<file path="src/rtl/hog_pkg.sv">
// -----------------------------------------------------------------------------
// hog_pkg
// Shared definitions for the HOG gradient front end: default pixel, gradient
// and magnitude widths, plus a constant-evaluable clog2 used to size the
// coordinate ports.
// -----------------------------------------------------------------------------
package hog_pkg;

    localparam int DATA_WIDTH_DEFAULT = 8;
    localparam int GRAD_WIDTH_DEFAULT = DATA_WIDTH_DEFAULT + 1;
    localparam int MAG_WIDTH_DEFAULT  = DATA_WIDTH_DEFAULT + 2;

    // Bits needed to hold the values 0..value-1. Never returns 0, so a
    // degenerate one-entry range still yields a legal 1-bit vector.
    function automatic int clog2(input int value);
        int bits;
        int rem;
        bits = 0;
        rem  = value - 1;
        while (rem > 0) begin
            bits = bits + 1;
            rem  = rem >> 1;
        end
        return (bits < 1) ? 1 : bits;
    endfunction

endpackage

</file>
<file path="src/rtl/grad_core.sv">
// -----------------------------------------------------------------------------
// grad_core
// Purely combinational centred-difference gradient of the 4-pixel centre cross.
//
// Ports:
//   pix_right  in   DATA_WIDTH  P(1,0), newest column of the centre row
//   pix_left   in   DATA_WIDTH  P(1,2), oldest column of the centre row
//   pix_bottom in   DATA_WIDTH  P(0,1), newest row of the centre column
//   pix_top    in   DATA_WIDTH  P(2,1), oldest row of the centre column
//   gx         out  GRAD_WIDTH  signed right - left
//   gy         out  GRAD_WIDTH  signed bottom - top
//   mag        out  MAG_WIDTH   |gx| + |gy|
// -----------------------------------------------------------------------------
module grad_core
    import hog_pkg::*;
#(
    parameter int DATA_WIDTH = DATA_WIDTH_DEFAULT,
    parameter int GRAD_WIDTH = DATA_WIDTH + 1,
    parameter int MAG_WIDTH  = DATA_WIDTH + 2
) (
    input  logic        [DATA_WIDTH-1:0] pix_right,
    input  logic        [DATA_WIDTH-1:0] pix_left,
    input  logic        [DATA_WIDTH-1:0] pix_bottom,
    input  logic        [DATA_WIDTH-1:0] pix_top,
    output logic signed [GRAD_WIDTH-1:0] gx,
    output logic signed [GRAD_WIDTH-1:0] gy,
    output logic        [MAG_WIDTH-1:0]  mag
);

    logic [GRAD_WIDTH-1:0] abs_gx;
    logic [GRAD_WIDTH-1:0] abs_gy;

    // Operands are zero-extended by one bit first, so the difference of two
    // unsigned pixels always fits the signed result without wrapping.
    assign gx = GRAD_WIDTH'(pix_right)  - GRAD_WIDTH'(pix_left);
    assign gy = GRAD_WIDTH'(pix_bottom) - GRAD_WIDTH'(pix_top);

    // The most negative difference is -(2^DATA_WIDTH - 1), so negation never
    // overflows GRAD_WIDTH bits.
    assign abs_gx = gx[GRAD_WIDTH-1] ? $unsigned(-gx) : $unsigned(gx);
    assign abs_gy = gy[GRAD_WIDTH-1] ? $unsigned(-gy) : $unsigned(gy);

    // One extra bit absorbs the carry of the sum; no saturation needed.
    assign mag = MAG_WIDTH'(abs_gx) + MAG_WIDTH'(abs_gy);

endmodule

</file>
<file path="src/rtl/kernel_grad.sv">
// -----------------------------------------------------------------------------
// kernel_grad
// Consumes 3x3 windows from the line buffer, drops windows that straddle a row
// wrap, and emits HOG centred-difference gradients with output coordinates on a
// two-stage valid/ready pipeline (S1: centre cross + coordinates, S2: results).
//
// Ports:
//   clk       in   1                 clock
//   rst       in   1                 synchronous active-high reset
//   kernel    in   9*DATA_WIDTH      window, P(r,c) at [(r*3+c)*DATA_WIDTH +: DATA_WIDTH]
//   k_valid   in   1                 window valid
//   k_border  in   1                 window straddles a row wrap; consume and discard
//   k_ready   out  1                 window accepted when k_valid && k_ready
//   g_valid   out  1                 gradient output valid
//   g_ready   in   1                 downstream ready
//   gx, gy    out  GRAD_WIDTH        signed gradients
//   mag       out  MAG_WIDTH         |gx| + |gy|
//   g_col     out  clog2(IMG_WIDTH)  output column 0..IMG_WIDTH-3
//   g_row     out  clog2(IMG_HEIGHT) output row 0..IMG_HEIGHT-3
//   g_eol     out  1                 last column of an output row
//   g_eof     out  1                 last output of the frame
// -----------------------------------------------------------------------------
module kernel_grad
    import hog_pkg::*;
#(
    parameter int DATA_WIDTH = DATA_WIDTH_DEFAULT,
    parameter int IMG_WIDTH  = 854,
    parameter int IMG_HEIGHT = 480,
    parameter int GRAD_WIDTH = DATA_WIDTH + 1,
    parameter int MAG_WIDTH  = DATA_WIDTH + 2
) (
    input  logic                               clk,
    input  logic                               rst,
    input  logic        [9*DATA_WIDTH-1:0]     kernel,
    input  logic                               k_valid,
    input  logic                               k_border,
    output logic                               k_ready,
    output logic                               g_valid,
    input  logic                               g_ready,
    output logic signed [GRAD_WIDTH-1:0]       gx,
    output logic signed [GRAD_WIDTH-1:0]       gy,
    output logic        [MAG_WIDTH-1:0]        mag,
    output logic        [clog2(IMG_WIDTH)-1:0] g_col,
    output logic        [clog2(IMG_HEIGHT)-1:0] g_row,
    output logic                               g_eol,
    output logic                               g_eof
);

    localparam int COL_WIDTH = clog2(IMG_WIDTH);
    localparam int ROW_WIDTH = clog2(IMG_HEIGHT);

    // A 3x3 window yields IMG_WIDTH-2 columns and IMG_HEIGHT-2 rows of output.
    localparam logic [COL_WIDTH-1:0] COL_LAST = COL_WIDTH'(IMG_WIDTH - 3);
    localparam logic [ROW_WIDTH-1:0] ROW_LAST = ROW_WIDTH'(IMG_HEIGHT - 3);

    // Centre-cross taps: c=0 is the right (newest) column, r=0 the bottom row.
    logic [DATA_WIDTH-1:0] in_right;
    logic [DATA_WIDTH-1:0] in_left;
    logic [DATA_WIDTH-1:0] in_bottom;
    logic [DATA_WIDTH-1:0] in_top;

    assign in_right  = kernel[(1*3+0)*DATA_WIDTH +: DATA_WIDTH];
    assign in_left   = kernel[(1*3+2)*DATA_WIDTH +: DATA_WIDTH];
    assign in_bottom = kernel[(0*3+1)*DATA_WIDTH +: DATA_WIDTH];
    assign in_top    = kernel[(2*3+1)*DATA_WIDTH +: DATA_WIDTH];

    // ---------------------------------------------------------------- handshake
    logic s1_valid;
    logic s2_adv;
    logic s1_adv;
    logic accept;
    logic take;

    assign s2_adv  = !g_valid || g_ready;
    assign s1_adv  = !s1_valid || s2_adv;
    assign k_ready = s1_adv;
    assign accept  = k_valid && k_ready;
    // Border windows are handshaken away but never enter the pipeline.
    assign take    = accept && !k_border;

    // ----------------------------------------------------- coordinate counters
    logic [COL_WIDTH-1:0] col_cnt;
    logic [ROW_WIDTH-1:0] row_cnt;
    logic [COL_WIDTH-1:0] col_next;
    logic [ROW_WIDTH-1:0] row_next;

    // NOTE: every output of a combinational block gets a default first, so no
    // path leaves it unassigned and no latch is inferred.
    always_comb begin
        col_next = col_cnt + COL_WIDTH'(1);
        row_next = row_cnt;
        if (col_cnt == COL_LAST) begin
            col_next = '0;
            row_next = (row_cnt == ROW_LAST) ? '0 : row_cnt + ROW_WIDTH'(1);
        end
    end

    // NOTE: sequential state uses non-blocking assignments so every register
    // samples pre-edge values regardless of statement order.
    always_ff @(posedge clk) begin
        if (rst) begin
            col_cnt <= '0;
            row_cnt <= '0;
        end else if (take) begin
            col_cnt <= col_next;
            row_cnt <= row_next;
        end
    end

    // ------------------------------------------------------------------ stage 1
    logic [DATA_WIDTH-1:0] s1_right;
    logic [DATA_WIDTH-1:0] s1_left;
    logic [DATA_WIDTH-1:0] s1_bottom;
    logic [DATA_WIDTH-1:0] s1_top;
    logic [COL_WIDTH-1:0]  s1_col;
    logic [ROW_WIDTH-1:0]  s1_row;

    // NOTE: the data registers are reset along with the valids because the
    // outputs are defined to read zero out of reset, not just be ignored.
    always_ff @(posedge clk) begin
        if (rst) begin
            s1_valid  <= 1'b0;
            s1_right  <= '0;
            s1_left   <= '0;
            s1_bottom <= '0;
            s1_top    <= '0;
            s1_col    <= '0;
            s1_row    <= '0;
        end else if (s1_adv) begin
            // A border window (or no window) empties S1 if it was advancing.
            s1_valid <= take;
            if (take) begin
                s1_right  <= in_right;
                s1_left   <= in_left;
                s1_bottom <= in_bottom;
                s1_top    <= in_top;
                s1_col    <= col_cnt;
                s1_row    <= row_cnt;
            end
        end
    end

    // --------------------------------------------------------- gradient core
    logic signed [GRAD_WIDTH-1:0] core_gx;
    logic signed [GRAD_WIDTH-1:0] core_gy;
    logic        [MAG_WIDTH-1:0]  core_mag;

    grad_core #(
        .DATA_WIDTH (DATA_WIDTH),
        .GRAD_WIDTH (GRAD_WIDTH),
        .MAG_WIDTH  (MAG_WIDTH)
    ) u_grad_core (
        .pix_right  (s1_right),
        .pix_left   (s1_left),
        .pix_bottom (s1_bottom),
        .pix_top    (s1_top),
        .gx         (core_gx),
        .gy         (core_gy),
        .mag        (core_mag)
    );

    // ------------------------------------------------------------------ stage 2
    // Outputs only change when S2 advances, so they hold under backpressure.
    always_ff @(posedge clk) begin
        if (rst) begin
            g_valid <= 1'b0;
            gx      <= '0;
            gy      <= '0;
            mag     <= '0;
            g_col   <= '0;
            g_row   <= '0;
            g_eol   <= 1'b0;
            g_eof   <= 1'b0;
        end else if (s2_adv) begin
            g_valid <= s1_valid;
            if (s1_valid) begin
                gx    <= core_gx;
                gy    <= core_gy;
                mag   <= core_mag;
                g_col <= s1_col;
                g_row <= s1_row;
                g_eol <= (s1_col == COL_LAST);
                g_eof <= (s1_col == COL_LAST) && (s1_row == ROW_LAST);
            end
        end
    end

endmodule

</file>
<file path="config.mk">
export PLATFORM = asap7
export DESIGN_NAME = kernel_grad
export DESIGN_NICKNAME = d
export VERILOG_FILES = /design/src/rtl/hog_pkg.sv /design/src/rtl/grad_core.sv /design/src/rtl/kernel_grad.sv
export SDC_FILE = /design/constraint.sdc
export NUM_CORES = 1
export LEC_CHECK = 0
export ABC_AREA = 1
export ABC_CLOCK_PERIOD_IN_PS = 840
export BUFFER_PORTS_ARGS = -buffer_cell BUFx2_ASAP7_75t_R
export CAP_MARGIN = 30
export CELL_PAD_IN_SITES_DETAIL_PLACEMENT = 0
export CELL_PAD_IN_SITES_GLOBAL_PLACEMENT = 1
export CORE_UTILIZATION = 45
export CORNER = WC
export DETAILED_ROUTE_END_ITERATION = 10
export PLACE_DENSITY = 0.83
export SYNTH_ARGS = -nofsm -noshare
export SYNTH_HDL_FRONTEND = slang
export SYNTH_SLANG_ARGS = --single-unit
</file>
<file path="constraint.sdc">
# times in ps, capacitances in fF
create_clock -name clk -period 840 [get_ports clk]
set_input_delay 42 -clock clk [delete_from_list [all_inputs] [get_ports clk]]
set_output_delay 42 -clock clk [all_outputs]
set_load 0.5 [all_outputs]
</file>
==> summary.txt, run 1 <==
Floorplan
  – Starting Density: 46.1%
  – Placement Rows: 54
  – Die area: between 200 and 300 um^2
  – I/O pin count: 128
  – Die H: roughly 17 um
  – Core box area: 217 um^2
  – Die X: about 17 um

Detailed routing
  – M4 wire len: around 110 um
  – DRT M2 WL: 851 um
  – Final antenna-violating net count: 0
  – DR WL/cell: 1.69 um
  – Via density per instance: 6.44
  – DR iter-0 viols: approximately 100
  – Router iterations before antenna repair: 4
  – M3 wire len: 794 um
  – DRC viols: 0
  – Post-Route WL: 1810 um
  – Detailed-route via count: between 6,000 and 7,000

Synthesis
  – Yosys reg bits: between 100 and 150
  – Yosys top cell area share: a little over a third
  – Post-synthesis sequential area ratio: approximately a third
  – Top FF cell, synth: DFFHQNx1
  – Synth area leader: DFFHQNx1
  – Yosys warns: 1
  – Area contributors post-synth: DFFHQNx1, OA21x2, INVx1
  – Asr flop ratio synth: 0%
  – Gate Count Post-Synth: 831
  – Post-Synthesis Cell Area: 99.8 um^2
  – Mapped Avg Cell Area: 0.120 um^2
  – Netlist cell types: 32
  – Net count after synthesis: around 910

Place
  – Placer congestion estimate: around 0.56
  – IO Port Bufs: 86
  – Dpl hpwl: about 1300 um

Setup path
  – Worst EP arrival: between 800 and 900 ps
  – Slowest cell on the critical path: DFFHQNx1
  – CP max FO: 10
  – Buf+Inv Stages, Crit Path: 3
  – Max incr delay on CP: a little over 100 ps
  – Crit start category: flop
  – Cell Chain, Critical Path: INVx1 > FAx1 > INVx1 > OAI21x1 > AOI21x1 > AOI21x1 > BUFx2 > NAND2x1 > XNOR2x2 > FAx1 > OAI21x1 > XOR2x2 > OA21x2
  – Critical Path End Type: flop
  – Req. time, crit path: about 940 ps
  – Kind of critical path: flop to flop
  – Largest delay share family, worst path: compound AO/OA/AOI/OAI gates

Global routing
  – First-pass GRT wire length: about 2900 um
  – GRT overflow: 0
  – Gr busiest metal: M2
  – M2 global-route usage: between 15 and 20%
  – M4 usage: ~2.4%
  – Largest net degree at the start of global routing: between 60 and 70
  – M3 usage: between 10% and 20%
  – GRT Overall Usage: slightly below 8%
  – Vias in the first global route: ~6,400

CTS
  – Root buf cell: BUFx4
  – H-tree levels: 4
  – Post-CTS Repair Setup Buffers: 0
  – Sink Count: between 100 and 150
  – CTS tree: done
  – Number of CTS-inserted buffers: 17
  – Clk buf depth: 2
  – Clock Latency Late Sink: ~120 ps
  – Clock slew at reported path FFs: roughly 23 ps

Power and ir drop
  – Reg power frac: a little under a third
  – Part of the power in combinational logic: a little over a third
  – VDD IR max: roughly 1900 uV
  – Switching Share: between 30% and 40%
  – Pleak: between 1000 and 1500 nW
  – Clk pwr share: 34.7%
  – P_int: roughly 0.33 mW
  – Power density over cell area: about 4200 nW/um^2
  – Sw power: between 0.15 and 0.2 mW

Timing
  – RSZ-0062 raised after global routing: false
  – Final hold violations: 0
  – Final setup fails: 0
  – Worst-margin pin slew: 251 ps
  – Clk_skew: 8.01 ps
  – Rel. slew slack: between 20% and 30%
  – Setup TNS: 0 ps
  – Slew Limit Fails: 0
  – Fmax achieved: approximately 1400 MHz
  – Post-route minimum period: roughly 740 ps
  – Period utilisation layout: 87.5%

Layout
  – Area grow syn2layout: 17.5%
  – Share of layout cells above drive strength 1: 43.1%
  – Post-layout util: between 50% and 60%
  – Nets: a little over 1,000
  – FILL cells: 1,175
  – Ant. Diodes: 0

Run
  – Total of max-cap violations: 0

Status
  – Outcome: finished clean

Hold path
  – Hold WC Path Type: input port to flop
routing by layer:
| layer | share of wire (%) | up-vias |
|---|---|---|
| M2 | 47 | 3722 |
| M6 | 0 | 0 |
| M7 | 0 | - |
| M5 | 3.0 | 0 |
| M3 | 44 | 239 |
| M1 | - | 2891 |
| M4 | 6.1 | 64 |
final timing paths:
kind | endpoint | cells after the start | slack, ps | from
min reg2reg | gy[1] | 1 | 79 | gy[1]
max | mag[5] | 13 | 105 | s1_right[1]
max reg2reg | mag[5] | 13 | 105 | s1_right[1]
min | s1_top[4] | 4 | 6 | kernel[60]
registers in the layout, indices dropped and copies added, names as in the netlist, 9 cells and up:
signal and count:
gx 9, col_cnt 10, gy 9, g_col 10
g_row 9, mag 9, s1_row 9, s1_col 10
row_cnt 9
timing repair:
| action | CTS | global route |
|---|---|---|
| hold endpoints to repair | 34 | 15 |
| hold buffers | 43 | 15 |
| resized for setup | 0 | 0 |
Yosys cell counts, types with 2 or more instances:
cell / count
BUFx2: 47
XOR2x2: 21
AND3x1: 22
NOR3x1: 2
OAI21x1: 25
OA21x2: 158
AOI22x1: 4
AO21x1: 28
MAJx2: 2
AND5x1: 4
NOR2x1: 64
AOI21x1: 44
OR3x1: 2
OAI22x1: 2
FAx1: 4
NAND2x1: 62
XNOR2x2: 22
NAND3x1: 7
DFFHQNx1: 120
OA211x2: 11
AND2x2: 13
AOI221x1: 2
AND4x1: 4
INVx1: 153
worst register-to-register path, stage by stage, from the launching register on:
cell	delay [ps]
DFFHQNx1	104
INVx1	56
FAx1	57
INVx1	33
OAI21x1	33
AOI21x1	41
AOI21x1	35
BUFx2	65
NAND2x1	30
XNOR2x2	64
FAx1	69
OAI21x1	39
XOR2x2	56
OA21x2	30
stage by stage:
stage / instances / total power, mW / hold slack (ps) / setup WS, ps / instance area, um^2
floorplan: 831 / 0.304 / 74.2 / 103 / 99.8
global placement: 984 / 0.322 / 78.9 / 106 / 106
detailed placement: 984 / 0.323 / 79.2 / 102 / 106
CTS: 1059 / 0.494 / 0.405 / 99.0 / 116
global route: 1074 / 0.509 / 0.281 / 62.6 / 117
finish: 1074 / 0.493 / 6.20 / 105 / 117
power groups by stage:
stage	sequential [mW]	clock, mW	combinational, mW
2_1_floorplan	0.151	0	0.153
3_3_place_gp	0.152	0	0.170
3_5_place_dp	0.152	0	0.171
4_1_cts	0.148	0.172	0.174
5_1_grt	0.148	0.177	0.184
6_report	0.148	0.171	0.174
logic make-up after synthesis:
group	Yosys count	share of synthesized area, %
XOR/XNOR	44	7.08
AND/OR/NAND/NOR	184	17.1
adder cells (fa/ha/maj)	6	1.08
other	1	0.0438
flip-flops	120	35.1
buffers and inverters	202	10.4
AO/OA/AOI/OAI	274	29.2
layout by cell type, fill, tap and decap left out, types with 25 or more instances in the layout:
master,synthesis,layout
OA21x2,158,158
INVx1,153,150
BUFx2,47,149
DFFHQNx1,120,120
NOR2x1,64,64
NAND2x1,62,62
AOI21x1,44,44
AO21x1,28,28
OAI21x1,25,25
cell type report:
class | instances | area, um^2 | area share, %
clock buffer | 23 | 5.06 | 4.31
clock inverter | 9 | 1.69 | 1.44
inverter | 154 | 6.84 | 5.83
multi-input combinational | 508 | 54.4 | 46.4
sequential | 120 | 35.0 | 29.8
tap | 108 | 3.15 | 2.69
tie | 1 | 0.0437 | 0.0373
timing repair buffer | 151 | 11.1 | 9.44
(Power assumes the default switching activity.)
==> run 2: changes to the inputs <==
--- a/config.mk
+++ b/config.mk
@@ -14,7 +14,7 @@
 export CORE_UTILIZATION = 45
 export CORNER = WC
 export DETAILED_ROUTE_END_ITERATION = 10
-export PLACE_DENSITY = 0.83
+export PLACE_DENSITY_LB_ADDON = 0.25
 export SYNTH_ARGS = -nofsm -noshare
 export SYNTH_HDL_FRONTEND = slang
 export SYNTH_SLANG_ARGS = --single-unit
==> run 2 against run 1 <==
Compared with the run above:
- setup slack got worse by 11 ps
- highest routed layer unchanged
- combinational power hardly changed
- first-iteration DRC count up 17%
- largest cell class unchanged
- critical path type unchanged
==> summary.txt, run 2 (synthesis results as in run 1) <==
Timing
  – Setup TNS: 0 ps (unchanged)
  – Period utilisation layout: 88.8% (was 87.5%)
  – Final setup fails: 0 (unchanged)
  – Rel. slew slack: 21.4% (was 21.7%)
  – Slew Limit Fails: 0 (unchanged)
  – Final hold violations: 0 (unchanged)
  – RSZ-0062 raised after global routing: false (unchanged)
  – Worst-margin pin slew: 251 ps (about the same)
  – Clk_skew: 8.68 ps (was 8.01 ps)
  – Fmax achieved: 1340 MHz (was 1360 MHz)
  – Post-route minimum period: 746 ps (was 735 ps)

Detailed routing
  – Router iterations before antenna repair: 3 (was 4)
  – DR WL/cell: 1.72 um (was 1.69 um)
  – Via density per instance: 6.42 (was 6.44)
  – Detailed-route via count: 6,937 (was 6,916)
  – DR iter-0 viols: 119 (was 102)
  – DRC viols: 0 (unchanged)
  – Final antenna-violating net count: 0 (unchanged)
  – Post-Route WL: 1860 um (was 1810 um)

CTS
  – Root buf cell: BUFx4 (unchanged)
  – Clock slew at reported path FFs: 24 ps (was 23 ps)
  – Sink Count: 120 (unchanged)
  – Clk buf depth: 2 (unchanged)
  – CTS tree: done (unchanged)
  – Number of CTS-inserted buffers: 17 (unchanged)
  – Clock Latency Late Sink: 123 ps (was 124 ps)
  – H-tree levels: 4 (unchanged)

Setup path
  – CP max FO: 5 (was 10)
  – Critical Path End Type: flop (unchanged)
  – Cell Chain, Critical Path: NAND2x1 > FAx1 > INVx1 > OAI21x1 > AOI21x1 > AOI21x1 > NAND2x1 > XNOR2x2 > FAx1 > FAx1 > AOI21x1 > AOI21x1 > OAI21x1 > NAND2x1 > AOI21x1 (was INVx1 > FAx1 > INVx1 > OAI21x1 > AOI21x1 > AOI21x1 > BUFx2 > NAND2x1 > XNOR2x2 > FAx1 > OAI21x1 > XOR2x2 > OA21x2)
  – Req. time, crit path: 937 ps (was 940 ps)
  – Max incr delay on CP: 107 ps (was 104 ps)
  – Crit start category: flop (unchanged)
  – Worst EP arrival: 842 ps (was 835 ps)
  – Reg-to-Reg End: mag[7] (was mag[5])
  – Reg2Reg Setup Slack: 94 ps (was 105 ps)
  – Buf+Inv Stages, Crit Path: 1 (was 3)
  – Crit path launch: s1_bottom[0] (was s1_right[1])
  – Most used cell, CP: AOI21x1
  – Worst flop-to-flop path startpoint: s1_bottom[0] (was s1_right[1])
  – Slowest cell on the critical path: DFFHQNx1 (unchanged)
  – R2R depth: 15 (was 13)
  – Kind of critical path: flop to flop (unchanged)
  – Largest delay share family, worst path: compound AO/OA/AOI/OAI gates (unchanged)

Hold path
  – Hold WC Path Type: input port to flop (unchanged)
  – Hold Path Stages: 3 (was 4)
  – HP Start: rst (was kernel[60])
  – Hold EP: s1_row[1] (was s1_top[4])

Place
  – Dpl hpwl: 1400 um (was 1310 um)
  – Placer congestion estimate: 0.547 (was 0.556)
  – IO Port Bufs: 86 (unchanged)

Floorplan
  – Die area: 285 um^2 (unchanged)
  – Die H: 16.9 um (unchanged)
  – Starting Density: 46.1% (unchanged)
  – Die X: 16.9 um (unchanged)
  – Placement Rows: 54 (unchanged)
  – Core box area: 217 um^2 (unchanged)
  – I/O pin count: 128 (unchanged)

Layout
  – Largest registers: col_cnt: 10 flops, g_col: 10 flops, s1_col: 10 flops (unchanged)
  – Area grow syn2layout: 16.7% (was 17.5%)
  – Nets: 1,040 (was 1,034)
  – Commonest non-fill, non-tap cell in the layout: OA21x2 (unchanged)
  – Most frequent cells in the layout: OA21x2, BUFx2, INVx1 (was OA21x2, INVx1, BUFx2)
  – FILL cells: 1,144 (was 1,175)
  – Ant. Diodes: 0 (unchanged)
  – Share of layout cells above drive strength 1: 43.4% (was 43.1%)

Run
  – Total of max-cap violations: 0 (unchanged)

Global routing
  – GRT overflow: 0 (unchanged)
  – Vias in the first global route: 6,446 (was 6,350)
  – GRT Overall Usage: 8.11% (was 7.92%)
  – First-pass GRT wire length: 3050 um (was 2950 um)
  – Largest net degree at the start of global routing: 67 (was 69)

Power and ir drop
  – Pleak: 1430 nW (was 1450 nW)
  – VDD IR max: 1440 uV (was 1940 uV)
  – Clk pwr share: 31.3% (was 34.7%)
  – Part of the power in combinational logic: 37.3% (was 35.3%)
  – Switching Share: 34.4% (was 32.8%)
  – P_int: 0.307 mW (was 0.330 mW)
  – Sw power: 0.162 mW (about the same)
  – Reg power frac: 31.4% (was 30.0%)
  – Final Power: 0.470 mW (was 0.493 mW)
  – Power density over cell area: 4030 nW/um^2 (was 4200 nW/um^2)

Status
  – Outcome: finished clean (unchanged)
==> run 2: cell count changes in the layout (fill, tap and decap cells not counted), sizes merged <==
cell,previous run,this run
BUF,174,175
INV,160,166
CKINVDC,3,2
==> run 2: layout make-up <==
class / count / area, um^2 / area share, %
clock buffers: 18 / 3.81 / 3.27
clock inverters: 14 / 1.81 / 1.55
inverters: 154 / 6.84 / 5.87
multi-input cells: 508 / 54.4 / 46.7
flip-flops and latches: 120 / 35.0 / 30.0
well taps: 108 / 3.15 / 2.70
tie cells: 1 / 0.0437 / 0.0375
repair buffers: 157 / 11.5 / 9.83
==> run 2: per-layer routing <==
metal	GRT usage, %	wire (um)	vias up
M3	14.3	812	267
M7	0	0	-
M2	20.9	879	3712
M5	2.26	47	0
M4	2.40	115	56
M1	-	-	2902
M6	0	0	0
==> run 2: worst min-delay path, delay by kind of cell <==
| family | cells | cell delay, ps |
|---|---|---|
| AOI/OAI and AO/OA | 2 | 52 |
| buffers and inverters | 1 | 56 |
==> run 2: worst max path at each step <==
stage / to / slack (ps) / depth (start not counted)
2_1_floorplan: mag[5] / 103 / 14
3_3_place_gp: mag[5] / 108 / 13
3_5_place_dp: mag[5] / 98 / 13
4_1_cts: mag[6] / 92 / 16
5_1_grt: mag[6] / 54 / 16
6_report: mag[7] / 94 / 15
==> run 2: repair_timing <==
item | in CTS | in global routing
hold buffers | 44 | 20
setup buffers | 0 | 0
endpoints found under the setup margin | 0 | 0
endpoints found under the hold margin | 33 | 20
gates resized for setup | 0 | 0
==> run 2: power by group through the flow <==
stage                     clock, mW  sequential [mW]  combinational [mW]
final                         0.147            0.148               0.175
after global routing          0.154            0.148               0.185
after CTS                     0.149            0.148               0.174
after detailed placement          0            0.152               0.172
after global placement            0            0.152               0.169
after floorplan                   0            0.151               0.153
==> run 2: per-stage QoR <==
step	setup slack (ps)	hold WS, ps	utilization, %	cell area, um^2	cells
final	94.4	8.00	53.8	117	1080
after global routing	54.5	1.18	53.8	117	1080
after CTS	92.1	0.137	53.1	115	1060
after detailed placement	98.2	79.8	49.1	106	984
after global placement	108	78.8	49.1	106	984
after floorplan	103	74.2	-	99.8	831
